## src/rtl/decoder_scan_pkg.sv

```systemverilog
// rtl/decoder_scan_pkg.sv - shared state encoding and select-code helpers for the decoder scan sequencer
package decoder_scan_pkg;

  localparam logic [0:0] IDLE      = 1'b0;
  localparam logic [0:0] RUN       = 1'b1;
  localparam logic [2:0] LAST_CODE = 3'd7;

  // Returns {found, code}: the first code at or above base (wrapping upward) whose mask bit is clear.
  function automatic logic [3:0] first_from(input logic [2:0] base, input logic [7:0] mask);
    logic [3:0] r;
    logic [2:0] c;
    r = 4'b0000;
    for (int k = int'(LAST_CODE); k >= 0; k--) begin
      c = base + 3'(k);
      if (!mask[c]) r = {1'b1, c};
    end
    return r;
  endfunction

endpackage

```

## src/rtl/decoder_scan_sequencer_dwell_counter.sv

```systemverilog
// rtl/decoder_scan_sequencer_dwell_counter.sv - free-running dwell counter, tick on the last clock of each dwell
module dwell_counter #(
  parameter int DWELL = 4,
  parameter int CNT_W = 16
) (
  input  logic clk,
  input  logic rst,
  input  logic clr,
  output logic tick
);

  localparam logic [CNT_W-1:0] LAST = CNT_W'(DWELL - 1);

  logic [CNT_W-1:0] count;

  always_ff @(posedge clk or posedge rst) begin
    if (rst) begin
      count <= '0;
    end else if (clr || tick) begin
      count <= '0;
    end else begin
      count <= count + CNT_W'(1);
    end
  end

  assign tick = (count == LAST);

endmodule

```

## src/rtl/decoder_scan_sequencer.sv

```systemverilog
// rtl/decoder_scan_sequencer.sv - walks 3:8 decoder select codes with a per-code dwell; SCAN_SKIP_EN adds skip_mask
module decoder_scan_sequencer
  import decoder_scan_pkg::*;
#(
  parameter int DWELL = 4,
  parameter int CNT_W = 16
) (
  input  logic       clk,
  input  logic       rst,
  input  logic       start,
  input  logic       stop,
  input  logic       one_shot,
`ifdef SCAN_SKIP_EN
  input  logic [7:0] skip_mask,
`endif
  output logic       sel0,
  output logic       sel1,
  output logic       sel2,
  output logic       dec_en,
  output logic       busy,
  output logic       wrap,
  output logic       done
);

  logic [0:0] state;
  logic [2:0] sel;
  logic       mode;
  logic       wrap_q;
  logic       done_q;
  logic       tick;
  logic       clr;
  logic [7:0] mask;
  logic [3:0] entry;
  logic [3:0] adv;
  logic       sweep_end;

`ifdef SCAN_SKIP_EN
  assign mask = skip_mask;
`else
  assign mask = 8'h00;
`endif

  assign entry = first_from(3'd0, mask);
  assign adv   = first_from(sel + 3'd1, mask);
  // A sweep ends whenever the next live code does not lie above the current one.
  assign sweep_end = (adv[2:0] <= sel);

  assign clr = (state != RUN) || stop;

  dwell_counter #(
    .DWELL (DWELL),
    .CNT_W (CNT_W)
  ) u_dwell (
    .clk  (clk),
    .rst  (rst),
    .clr  (clr),
    .tick (tick)
  );

  always_ff @(posedge clk or posedge rst) begin
    if (rst) begin
      state  <= IDLE;
      sel    <= 3'd0;
      mode   <= 1'b0;
      wrap_q <= 1'b0;
      done_q <= 1'b0;
    end else begin
      wrap_q <= 1'b0;
      done_q <= 1'b0;
      if (state == IDLE) begin
        if (start && !stop && entry[3]) begin
          state <= RUN;
          sel   <= entry[2:0];
          mode  <= one_shot;
        end
      end else begin
        if (stop) begin
          state <= IDLE;
          sel   <= 3'd0;
        end else if (tick) begin
          if (!adv[3]) begin
            // Every code masked off mid-scan: nothing left to drive.
            state <= IDLE;
            sel   <= 3'd0;
          end else if (sweep_end && mode) begin
            state  <= IDLE;
            sel    <= 3'd0;
            done_q <= 1'b1;
          end else begin
            sel    <= adv[2:0];
            wrap_q <= sweep_end;
          end
        end
      end
    end
  end

  assign sel0   = sel[0];
  assign sel1   = sel[1];
  assign sel2   = sel[2];
  assign dec_en = (state == RUN);
  assign busy   = (state == RUN);
  assign wrap   = wrap_q;
  assign done   = done_q;

endmodule

```

## config.mk

```make
export PLATFORM = asap7
export DESIGN_NAME = decoder_scan_sequencer
export DESIGN_NICKNAME = d
export VERILOG_FILES = /design/src/rtl/decoder_scan_pkg.sv /design/src/rtl/decoder_scan_sequencer_dwell_counter.sv /design/src/rtl/decoder_scan_sequencer.sv
export SDC_FILE = /design/constraint.sdc
export NUM_CORES = 1
export LEC_CHECK = 0
export ABC_AREA = 1
export BUFFER_PORTS_ARGS = -buffer_cell BUFx4_ASAP7_75t_R
export CORE_UTILIZATION = 56
export CORNER = WC
export DETAILED_ROUTE_END_ITERATION = 10
export PLACE_DENSITY = 0.84
export REMOVE_ABC_BUFFERS = 1
export SLEW_MARGIN = 20
export SYNTH_ARGS = -nofsm -noshare
export SYNTH_HDL_FRONTEND = slang
export SYNTH_SLANG_ARGS = --single-unit
```

## constraint.sdc

```tcl
# times in ps, capacitances in fF
create_clock -name clk -period 400 [get_ports clk]
set_clock_uncertainty 15 [all_clocks]
set_input_delay 20 -clock clk [delete_from_list [all_inputs] [get_ports clk]]
set_output_delay 20 -clock clk [all_outputs]
set_load 3 [all_outputs]
```

== Yosys cells after proc, flatten, opt, wreduce, memory -nomap -nowiden ==
Memories as Yosys holds them, arrays and structs flattened.
Index checks and enable logic that the tools add are counted.
W data, S select, Z words.
Word-level totals
  ROM bits: 64
  input port bits: 5
  output and inout port bits: 7
  register bits after elaboration: 23
  memories kept: 8
Operators by class
  multiplexer cells: 39
  eq/ne operators: 2
  bitwise logic cells: 1
  add/sub/neg operators: 9
  order comparisons: 9
  reduce and logical (&&, ||, !) cells: 8
Memory list
  (name not given): words 8, width 1, read ports 1, clocked after Yosys merged registers in 0, write ports 0, RTL line decoder_scan_pkg.sv:15  | if (!mask[c]) r = {1'b1, c};
  (name not given): words 8, width 1, read ports 1, clocked after Yosys merged registers in 0, write ports 0, RTL line decoder_scan_pkg.sv:15
  (name not given): words 8, width 1, read ports 1, clocked after Yosys merged registers in 0, write ports 0, RTL line decoder_scan_pkg.sv:15
  (name not given): words 8, width 1, read ports 1, clocked after Yosys merged registers in 0, write ports 0, RTL line decoder_scan_pkg.sv:15
  (name not given): words 8, width 1, read ports 1, clocked after Yosys merged registers in 0, write ports 0, RTL line decoder_scan_pkg.sv:15
  (name not given): words 8, width 1, read ports 1, clocked after Yosys merged registers in 0, write ports 0, RTL line decoder_scan_pkg.sv:15
  2 more memories
Operators by type and width (count)
  $lt A3 B4 Y1 const B: 8
  $mux W4: 8
  $mux W1: 24
  $mux W3: 6
  $add A16 B1 Y16 const B: 1
  $eq A16 B2 Y1 const B: 1
  $mux W16: 1
  $add A3 B3 Y3 const B: 4
  $add A3 B1 Y3 const B: 2
  $add A3 B2 Y3 const B: 2
  $reduce_and A2 Y1: 2
  $le A3 B3 Y1: 1
  $ne A3 B2 Y1 const B: 1
  $logic_and A1 B1 Y1: 2
  $logic_or A1 B1 Y1: 2
  $reduce_bool A2 Y1: 1
  $logic_not A1 Y1: 1
  $not A1 Y1: 1

== Depth between registers and ports, before layout ==
Gate-level depths: netlist of run 1.
  depth in word-level cells: 19
  depth in mapped cells: 8

== Modules after synthesis ==
Synthesis of run 1 repeated with hierarchy kept, for this count alone.
Second synthesis, totals
  cell total of the unflattened synthesis: 179
  area total of the unflattened synthesis: 24.217 µm²
Modules (own cells, without submodules)
  dwell_counter: cells an instance 132, seq. area each 6.065 µm², instances 1, area an instance 17.613 µm²
  decoder_scan_sequencer: cells an instance 47, seq. area each 2.654 µm², instances 1, area an instance 6.605 µm²

== Worst setup path before layout of run 1 ==
Ideal clock, no wire load.
  kind: register to register
  start: register u_dwell.count[0]
  end: register u_dwell.count[10]
  arrival time: 328.7 ps
  setup slack: 21.3 ps
  cell stages (with the launch flop): 7
  period minus slack after synthesis: 378.7 ps
  path buffers: 0
  cells stage by stage: DFFASRHQNx1 NOR2x2 NAND3x2 INVx2 NAND2x2 XNOR2x2 NOR2x1
On the way
  word-level cells in the longest chain between the ends: 3
Ends and longest elaborated chain
  start: declaration: RTL line decoder_scan_sequencer_dwell_counter.sv:14  | logic [CNT_W-1:0] count;
  start signal: assignment: RTL line decoder_scan_sequencer_dwell_counter.sv:22  | count <= count + CNT_W'(1);
  branches (longest 2 deep; another with $add A16 B1 Y16)
  $mux W16 (*): RTL line decoder_scan_sequencer_dwell_counter.sv:19  | end else if (clr || tick) begin
Every way passes the cells marked *.
A chain may end at the register's enable or synchronous reset.

== Worst setup path in the final report of run 1 ==
  start: register u_dwell.count[3]
  end: register sel[2]
On the way
  word-level cells in the longest chain between the ends: 3
Ends and longest elaborated chain
  $eq A16 B2 Y1: RTL line decoder_scan_sequencer_dwell_counter.sv:26  | assign tick = (count == LAST);
  $ne A3 B2 Y1 (no source line)
  $reduce_and A2 Y1 (no source line)
  end signal: assignment: RTL line decoder_scan_sequencer.sv:73  | sel <= entry[2:0];
  end signal: assignment: RTL line decoder_scan_sequencer.sv:90  | sel <= adv[2:0];
  end: declaration: RTL line decoder_scan_sequencer.sv:26  | logic [2:0] sel;
No other way between the ends.

==> impl_metrics.ini, run 1 <==
[floorplanning]
die_x_um = 8.41
die_area_sq_um = 70.7
coreArea_sq_um = 39.6
start_util_pct = 58.1
die_h_um = 8.41
io_pins = 12
row_count = 23

[timing]
tightest_slew_ps = 164
setup_tns_ps = 0
whs_ps = -0.900
setup_viol = 0
min_period_ps = 388
hold_viol = 4
clock.fmax_ghz = 2.58
finalWorstSetupSlack_ps = 12.4
slew_headroom_pct = 48.8
fin_crit_sh_pct = 96.9
drv_slew = 0

[worst_setup_path]
cpPeakStageDelay_ps = 122
r2r_end = sel[2]
startpoint_type = flip-flop
cp_slowest_cell = DFFASRHQNx1
crit_type = flip-flop to flip-flop
rr_worst_depth = 7
path_max_fanout = 5
crit_path_end_kind = flip-flop
critical_path_arrival_ps = 422
r2r_slack_ps = 12
r2r_start = u_dwell.count[3]
timing.critical_path.cells = NAND2x1 -> NOR2x1 -> AND2x2 -> AOI21x1 -> BUFx3 -> OAI21x1 -> NAND2x2
required_ps = 434
crit_family = simple AND/OR/NAND/NOR gates
critical_path_buf_inv_count = 1

[yosys]
ys_ff_latch = 23
synthDominantCellAreaShare_pct = 37.9
synth-warning-count = 1
netlist_area_sq_um = 23.0
syn_avg_cell_area_sq_um = 0.139
ys_seq_area_share_pct = 37.9
yosys-top-cells-area = DFFASRHQNx1 (38%), NOR2x1 (12%), NAND2x1 (7.2%)
syn_inst = 166
yosysUniqueCellTypes = 27
synth_area_leader_cell = DFFASRHQNx1

[power_and_ir_drop]
p_per_area_nw_per_um2 = 2700
p_leak_nw = 311
ir_drop_mv = 1.44
power_mw = 0.0761

[finish]
finalNetCount = 232
stdcell_count = 272
fillers = 211
num_antenna_cells = 0
drive_gt1_share_pct = 37.2
area_delta_synth_final_pct = 22.4

[placed_design]
hpwl_um = 304
place_congestion = 0.529
dp.cells = 259
io_buffers = 11
place_ws_ps = 12.5

[drt]
routed_wl_um = 368
vias = 1500
drt-initial-drc-count = 35
postRouteAntennaNets = 0
vias_per_cell = 5.51
wl_per_cell_um = 1.35
drc_errors = 0
firstDrtPassIters = 2

[cts]
cts_tree = done
clkTransAtPathRegs_ps = 63
root_buffer = BUFx2
clock_latency_ps = 73
cts.sinks = 23
htreeDepth = 1
numCtsBuffers = 3
cts_buffer_depth = 2

[global_route]
grt_pass1_wl_um = 631
overflow = 0
gr-usage-all-layers_pct = 7.11
grt_pass1_vias = 1465
grt_max_degree = 13

[outcome]
outcome = finished with violations
failed_checks = hold timing

[worst_hold_path]
hold_class = primary input to async pin

[job]
max_cap_viol_count = 0
## state kept, by name (all words and copies together), names as in the netlist
name           cells
sel                3
busy               1
mode               1
done               1
u_dwell.count     16
wrap               1
## stage by stage
step	cell area, sq um	utilization, %
6_report	28.2	71.1
5_1_grt	28.2	71.1
4_1_cts	27.9	70.6
3_5_place_dp	27.2	68.7
3_3_place_gp	27.2	68.7
2_1_floorplan	23.3	-
## synth_stat cells
master	count
TIEHIx1	1
INVx4	1
OR2x2	1
NOR2x2	4
BUFx2	1
OA21x2	3
INVx2	4
OR4x1	1
AND2x2	15
NOR3x1	4
BUFx6f	2
NAND2x2	9
NAND3x1	4
NOR2x1	31
AND4x1	2
INVx1	13
NAND3x2	1
NAND2x1	19
AND3x1	6
DFFASRHQNx1	23
XOR2x2	2
BUFx12f	1
OR3x1	3
AOI21x1	2
OAI21x1	8
AO21x1	3
XNOR2x2	2
## routing by layer
layer  vias to the layer above  track usage [%]  wire (um)
M5                           0             2.08          8
M6                           0                0          0
M1                         610                -          -
M3                          43             16.3        207
M4                           9             1.38         18
M7                           -                0          0
M2                         838             14.6        133
## worst min-delay path, cell delays in order
cell and delay (ps):
BUFx2 23, BUFx4 37, INVx1 67
## worst max path at each step
| stage | slack, ps | cells past startpoint | from | endpoint |
|---|---|---|---|---|
| 2_1_floorplan | -14 | 6 | u_dwell.count[10] | u_dwell.count[9] |
| 3_3_place_gp | 16 | 7 | u_dwell.count[1] | sel[2] |
| 3_5_place_dp | 12 | 7 | u_dwell.count[1] | sel[2] |
| 4_1_cts | 7 | 7 | u_dwell.count[1] | sel[2] |
| 5_1_grt | -2 | 7 | u_dwell.count[3] | sel[2] |
| 6_report | 12 | 7 | u_dwell.count[3] | sel[2] |
## report_power, final
group | switching, mW | internal, mW
clock network | 0.0159 | 0.00796
logic | 0.0108 | 0.00727
registers | 0.00149 | 0.0324
## layout by cell type (no fill, tap or decap), types with 6 or more instances in the layout
cell type	instances
NAND2x1	19
OAI21x1	8
NOR2x1	31
DFFASRHQNx1	23
INVx1	13
BUFx2	28
BUFx4	11
TIEHIx1	23
AND3x1	6
NAND2x2	9
AND2x2	15
## area by class of cell
class	instances	area [sq um]	area share [%]
multi-input combinational	120	12.7	45.2
sequential	23	8.72	31.0
timing repair buffer	38	3.19	11.3
tap	46	1.34	4.76
tie	23	1.01	3.57
inverter	18	0.889	3.16
clock buffer	4	0.292	1.04
## repair_timing
action,in CTS,in global routing
setup buffers,0,3
endpoints found under the setup margin,0,4
resized for setup,0,1
hold buffers,6,0
hold endpoints to repair,13,0
## kinds of logic after synthesis
logic type | share of synthesized area, %
AND/OR/NAND/NOR | 45.0
flip-flops | 37.9
buffers and inverters | 6.59
AO/OA/AOI/OAI | 7.55
XOR/XNOR | 2.79
other | 0.190
No activity file was read; power rests on OpenSTA's default activity.
==> run 2, diff against run 1 <==
--- a/config.mk
+++ b/config.mk
@@ -12,6 +12,7 @@
 export DETAILED_ROUTE_END_ITERATION = 10
 export PLACE_DENSITY = 0.84
 export REMOVE_ABC_BUFFERS = 1
+export SKIP_LAST_GASP = 1
 export SLEW_MARGIN = 20
 export SYNTH_ARGS = -nofsm -noshare
 export SYNTH_HDL_FRONTEND = slang
==> constraint.sdc (replaced) <==
# times in ps, capacitances in fF
create_clock -name clk -period 500 [get_ports clk]
set_clock_uncertainty 15 [all_clocks]
set_input_delay 25 -clock clk [delete_from_list [all_inputs] [get_ports clk]]
set_output_delay 25 -clock clk [all_outputs]
set_load 3 [all_outputs]
==> impl_metrics.ini, run 2 (same netlist as run 1, synthesis figures left out) <==
[timing]
setup_viol = 0
tightest_slew_ps = 166
slew_headroom_pct = 48.0
clock.fmax_ghz = 2.19
setup_tns_ps = 0
fin_crit_sh_pct = 91.5
rsz0062_at_grt = false
min_period_ps = 457
hold_viol = 0
drv_slew = 0

[finish]
layout_common_cells = NOR2x1 (31), DFFASRHQNx1 (23), TIEHIx1 (23)
area_delta_synth_final_pct = 16.9
register_area_sq_um = 8.72
multi_input_area_sq_um = 12.7
num_antenna_cells = 0
largest_reg_flops = 16
final_common_cell = NOR2x1
regMostFlops = u_dwell.count
fillers = 199
finalNetCount = 214
top_regs = u_dwell.count (16), sel (3)
drive_gt1_share_pct = 31.7

[drt]
postRouteAntennaNets = 0
drt-initial-drc-count = 37
wl_per_cell_um = 1.49
vias = 1484
drc_errors = 0
firstDrtPassIters = 2
routed_wl_um = 379
vias_per_cell = 5.84

[worst_setup_path]
required_ps = 533
timing.critical_path.cells = AND2x2 -> NAND2x1 -> NOR2x1 -> AOI21x1 -> BUFx2 -> OAI21x1 -> NOR2x2
critical_path_arrival_ps = 490
cp_slowest_cell = DFFASRHQNx1
path_max_fanout = 8
crit_path_end_kind = flip-flop
crit_type = flip-flop to flip-flop
cpPeakStageDelay_ps = 146
startpoint_type = flip-flop

[power_and_ir_drop]
ir_drop_mv = 1.05
power_mw = 0.0657
p_leak_nw = 284
p_per_area_nw_per_um2 = 2450

[cts]
numCtsBuffers = 3
htreeDepth = 1
clkTransAtPathRegs_ps = 67
cts_buffer_depth = 2
cts.sinks = 23
cts_setup_buffers = 0
clock_latency_ps = 75
cts_tree = done
cts_resized = 0
hold_buffers = 5
root_buffer = BUFx2

[outcome]
outcome = finished, final reports clean

[global_route]
grt_pass1_wl_um = 633
grt_pass1_vias = 1445
grt_max_degree = 14
overflow = 0
gr-usage-all-layers_pct = 7.18

[floorplanning]
coreArea_sq_um = 39.6
io_pins = 12
start_util_pct = 58.1
row_count = 23
die_area_sq_um = 70.7
die_h_um = 8.41
die_x_um = 8.41

[placed_design]
io_buffers = 11
hpwl_um = 299
place_congestion = 0.515

[worst_hold_path]
hold_class = primary input to async pin

[job]
max_cap_viol_count = 0
## run 2: final timing paths
check | cells after the start | slack (ps) | to | start
min reg2reg | 2 | 95 | mode | mode
min in group clk | 5 | 15 | mode | start
min | 3 | 1 | sel[1] | rst
max | 7 | 43 | u_dwell.count[11] | u_dwell.count[6]
max in group asynchronous | 4 | 331 | u_dwell.count[3] | rst
max reg2reg | 7 | 43 | u_dwell.count[11] | u_dwell.count[6]
## run 2: worst max-delay path: cells and delay by family, from the launching register on
family	cells	cell delay (ps)
simple gates	4	115
flops	1	146
buf+inv	1	62
compound gates	2	90
## run 2: stage by stage
step	setup slack, ps	hold WS [ps]	instances	util, %	instance area, sq um
2_1_floorplan	85.7	24.8	184	-	23.3
3_3_place_gp	63.3	62.9	245	65.9	26.1
3_5_place_dp	53.8	62.6	245	65.9	26.1
4_1_cts	46.5	3.83	254	67.9	26.9
5_1_grt	38.4	6.43	254	67.9	26.9
6_report	42.6	1.19	254	67.9	26.9
## run 2: final cells by class
class / instances / share of cell area [%]
Sequential cell: 23 / 32.4
Inverter: 18 / 3.31
Tap cell: 46 / 4.99
Multi-Input combinational cell: 120 / 47.3
Clock buffer: 4 / 1.57
Tie cell: 23 / 3.74
Timing Repair Buffer: 20 / 6.62
## run 2: routing by layer
layer	wire length, um	global-route usage, %
M2	129	14.3
M3	215	16.9
M5	7	1.76
M6	0	0
M7	0	0
M4	26	1.56
## run 2: power by group
| group | leakage [nW] | internal (mW) | switching (mW) |
|---|---|---|---|
| combinational | 234 | 0.00491 | 0.00826 |
| sequential | 42.9 | 0.0259 | 0.00133 |
| clock | 7.07 | 0.0115 | 0.0136 |
| total | 284 | 0.0423 | 0.0232 |
==> run 3, diff against run 2 <==
--- a/config.mk
+++ b/config.mk
@@ -9,6 +9,7 @@
 export BUFFER_PORTS_ARGS = -buffer_cell BUFx4_ASAP7_75t_R
 export CORE_UTILIZATION = 56
 export CORNER = WC
+export CTS_BUF_LIST = BUFx2_ASAP7_75t_R
 export DETAILED_ROUTE_END_ITERATION = 10
 export PLACE_DENSITY = 0.84
 export REMOVE_ABC_BUFFERS = 1
==> impl_metrics.ini, run 3 (same netlist as run 1, synthesis figures left out) <==
[cts]
htreeDepth = 1
numCtsBuffers = 3
cts.sinks = 23
clkTransAtPathRegs_ps = 66
cts_buffer_depth = 2
cts_setup_buffers = 0
clock_latency_ps = 74
root_buffer = BUFx2
cts_tree = done

[finish]
final_common_cell = NOR2x1
multi_input_area_sq_um = 12.7
drive_gt1_share_pct = 31.7
register_area_sq_um = 8.72
layout_common_cells = NOR2x1 (31), DFFASRHQNx1 (23), TIEHIx1 (23)
area_delta_synth_final_pct = 16.2
top_regs = u_dwell.count (16), sel (3)
stdcell_count = 254
regMostFlops = u_dwell.count
num_antenna_cells = 0
fin_util_pct = 67.5
fillers = 197
largest_reg_flops = 16
finalNetCount = 214

[placed_design]
hpwl_um = 299
io_buffers = 11
dp.cells = 245
place_congestion = 0.515

[worst_setup_path]
startpoint_type = flip-flop
cpPeakStageDelay_ps = 145
path_max_fanout = 8
crit_path_end_kind = flip-flop
cp_slowest_cell = DFFASRHQNx1
critical_path_arrival_ps = 488
crit_type = flip-flop to flip-flop
timing.critical_path.cells = AND2x2 -> NAND2x1 -> NOR2x1 -> AOI21x1 -> BUFx2 -> OAI21x1 -> NOR2x2
required_ps = 533

[drt]
wl_per_cell_um = 1.49
postRouteAntennaNets = 0
firstDrtPassIters = 2
drt-initial-drc-count = 33
routed_wl_um = 378
drc_errors = 0
vias = 1483
vias_per_cell = 5.84

[floorplanning]
coreArea_sq_um = 39.6
die_x_um = 8.41
io_pins = 12
die_h_um = 8.41
row_count = 23
die_area_sq_um = 70.7
start_util_pct = 58.1

[timing]
rsz0062_at_grt = false
setup_viol = 0
setup_tns_ps = 0
clock.fmax_ghz = 2.20
tightest_slew_ps = 163
min_period_ps = 455
whs_ps = 0.969
slew_headroom_pct = 49.1
fin_crit_sh_pct = 91.0
hold_viol = 0
drv_slew = 0

[global_route]
overflow = 0
gr-usage-all-layers_pct = 7.18
grt_pass1_vias = 1446
grt_pass1_wl_um = 634
grt_max_degree = 14

[power_and_ir_drop]
ir_drop_mv = 1.05
power_mw = 0.0594
p_per_area_nw_per_um2 = 2220
p_leak_nw = 280

[outcome]
outcome = finished, final reports clean

[worst_hold_path]
hold_class = primary input to async pin

[job]
max_cap_viol_count = 0
-- run 3: changes by cell type in the layout (fill, tap and decap cells not counted), sizes merged --
cell  previous run  this run
INV             18        19
BUF             24        23
-- run 3: through the flow --
step,cell area [sq um],setup WS [ps]
4_1_cts,26.7,46.8
3_3_place_gp,26.1,63.3
2_1_floorplan,23.3,85.7
5_1_grt,26.7,38.4
6_report,26.7,45.1
3_5_place_dp,26.1,53.8
-- run 3: path summary, 6_finish.rpt --
check	startpoint	endpoint	slack [ps]	cells after the start
worst max-delay path	u_dwell.count[6]	u_dwell.count[11]	45	7
worst min-delay path	rst	sel[1]	1	3
worst max register to register	u_dwell.count[6]	u_dwell.count[11]	45	7
worst min register to register	mode	mode	95	2
max in group asynchronous	rst	u_dwell.count[3]	333	4
min in group clk	start	mode	15	5
-- run 3: area by class of cell --
| class | count | share of cell area (%) |
|---|---|---|
| multi-input cells | 120 | 47.6 |
| flip-flops and latches | 23 | 32.6 |
| repair buffers | 20 | 6.66 |
| well taps | 46 | 5.02 |
| tie cells | 23 | 3.76 |
| inverters | 18 | 3.33 |
| clock buffers | 3 | 0.818 |
| clock inverters | 1 | 0.218 |
-- run 3: worst max-delay path, delay by kind of cell (launching register included) --
family | cells | cell delay, ps
AO/OA/AOI/OAI | 2 | 89
buffers and inverters | 1 | 62
AND/OR/NAND/NOR | 4 | 115
flip-flops | 1 | 145
-- run 3: what timing repair did --
action                                 in CTS  in global routing
gates resized for setup                     0                  0
hold buffers                                5                  0
endpoints found under the hold margin      15                  0
-- run 3: report_power, final --
group,internal [mW],switching [mW]
Combinational,0.00491,0.00825
Sequential,0.0259,0.00132
Clock,0.00532,0.0135
Total,0.0361,0.0230
-- run 3: per-layer routing --
metal,vias to the layer above,GRT usage [%],wire length [um]
M7,-,0,0
M6,0,0,0
M5,0,1.76,7
M4,8,1.56,30
M3,71,16.8,212
M2,830,14.4,128
M1,574,-,-
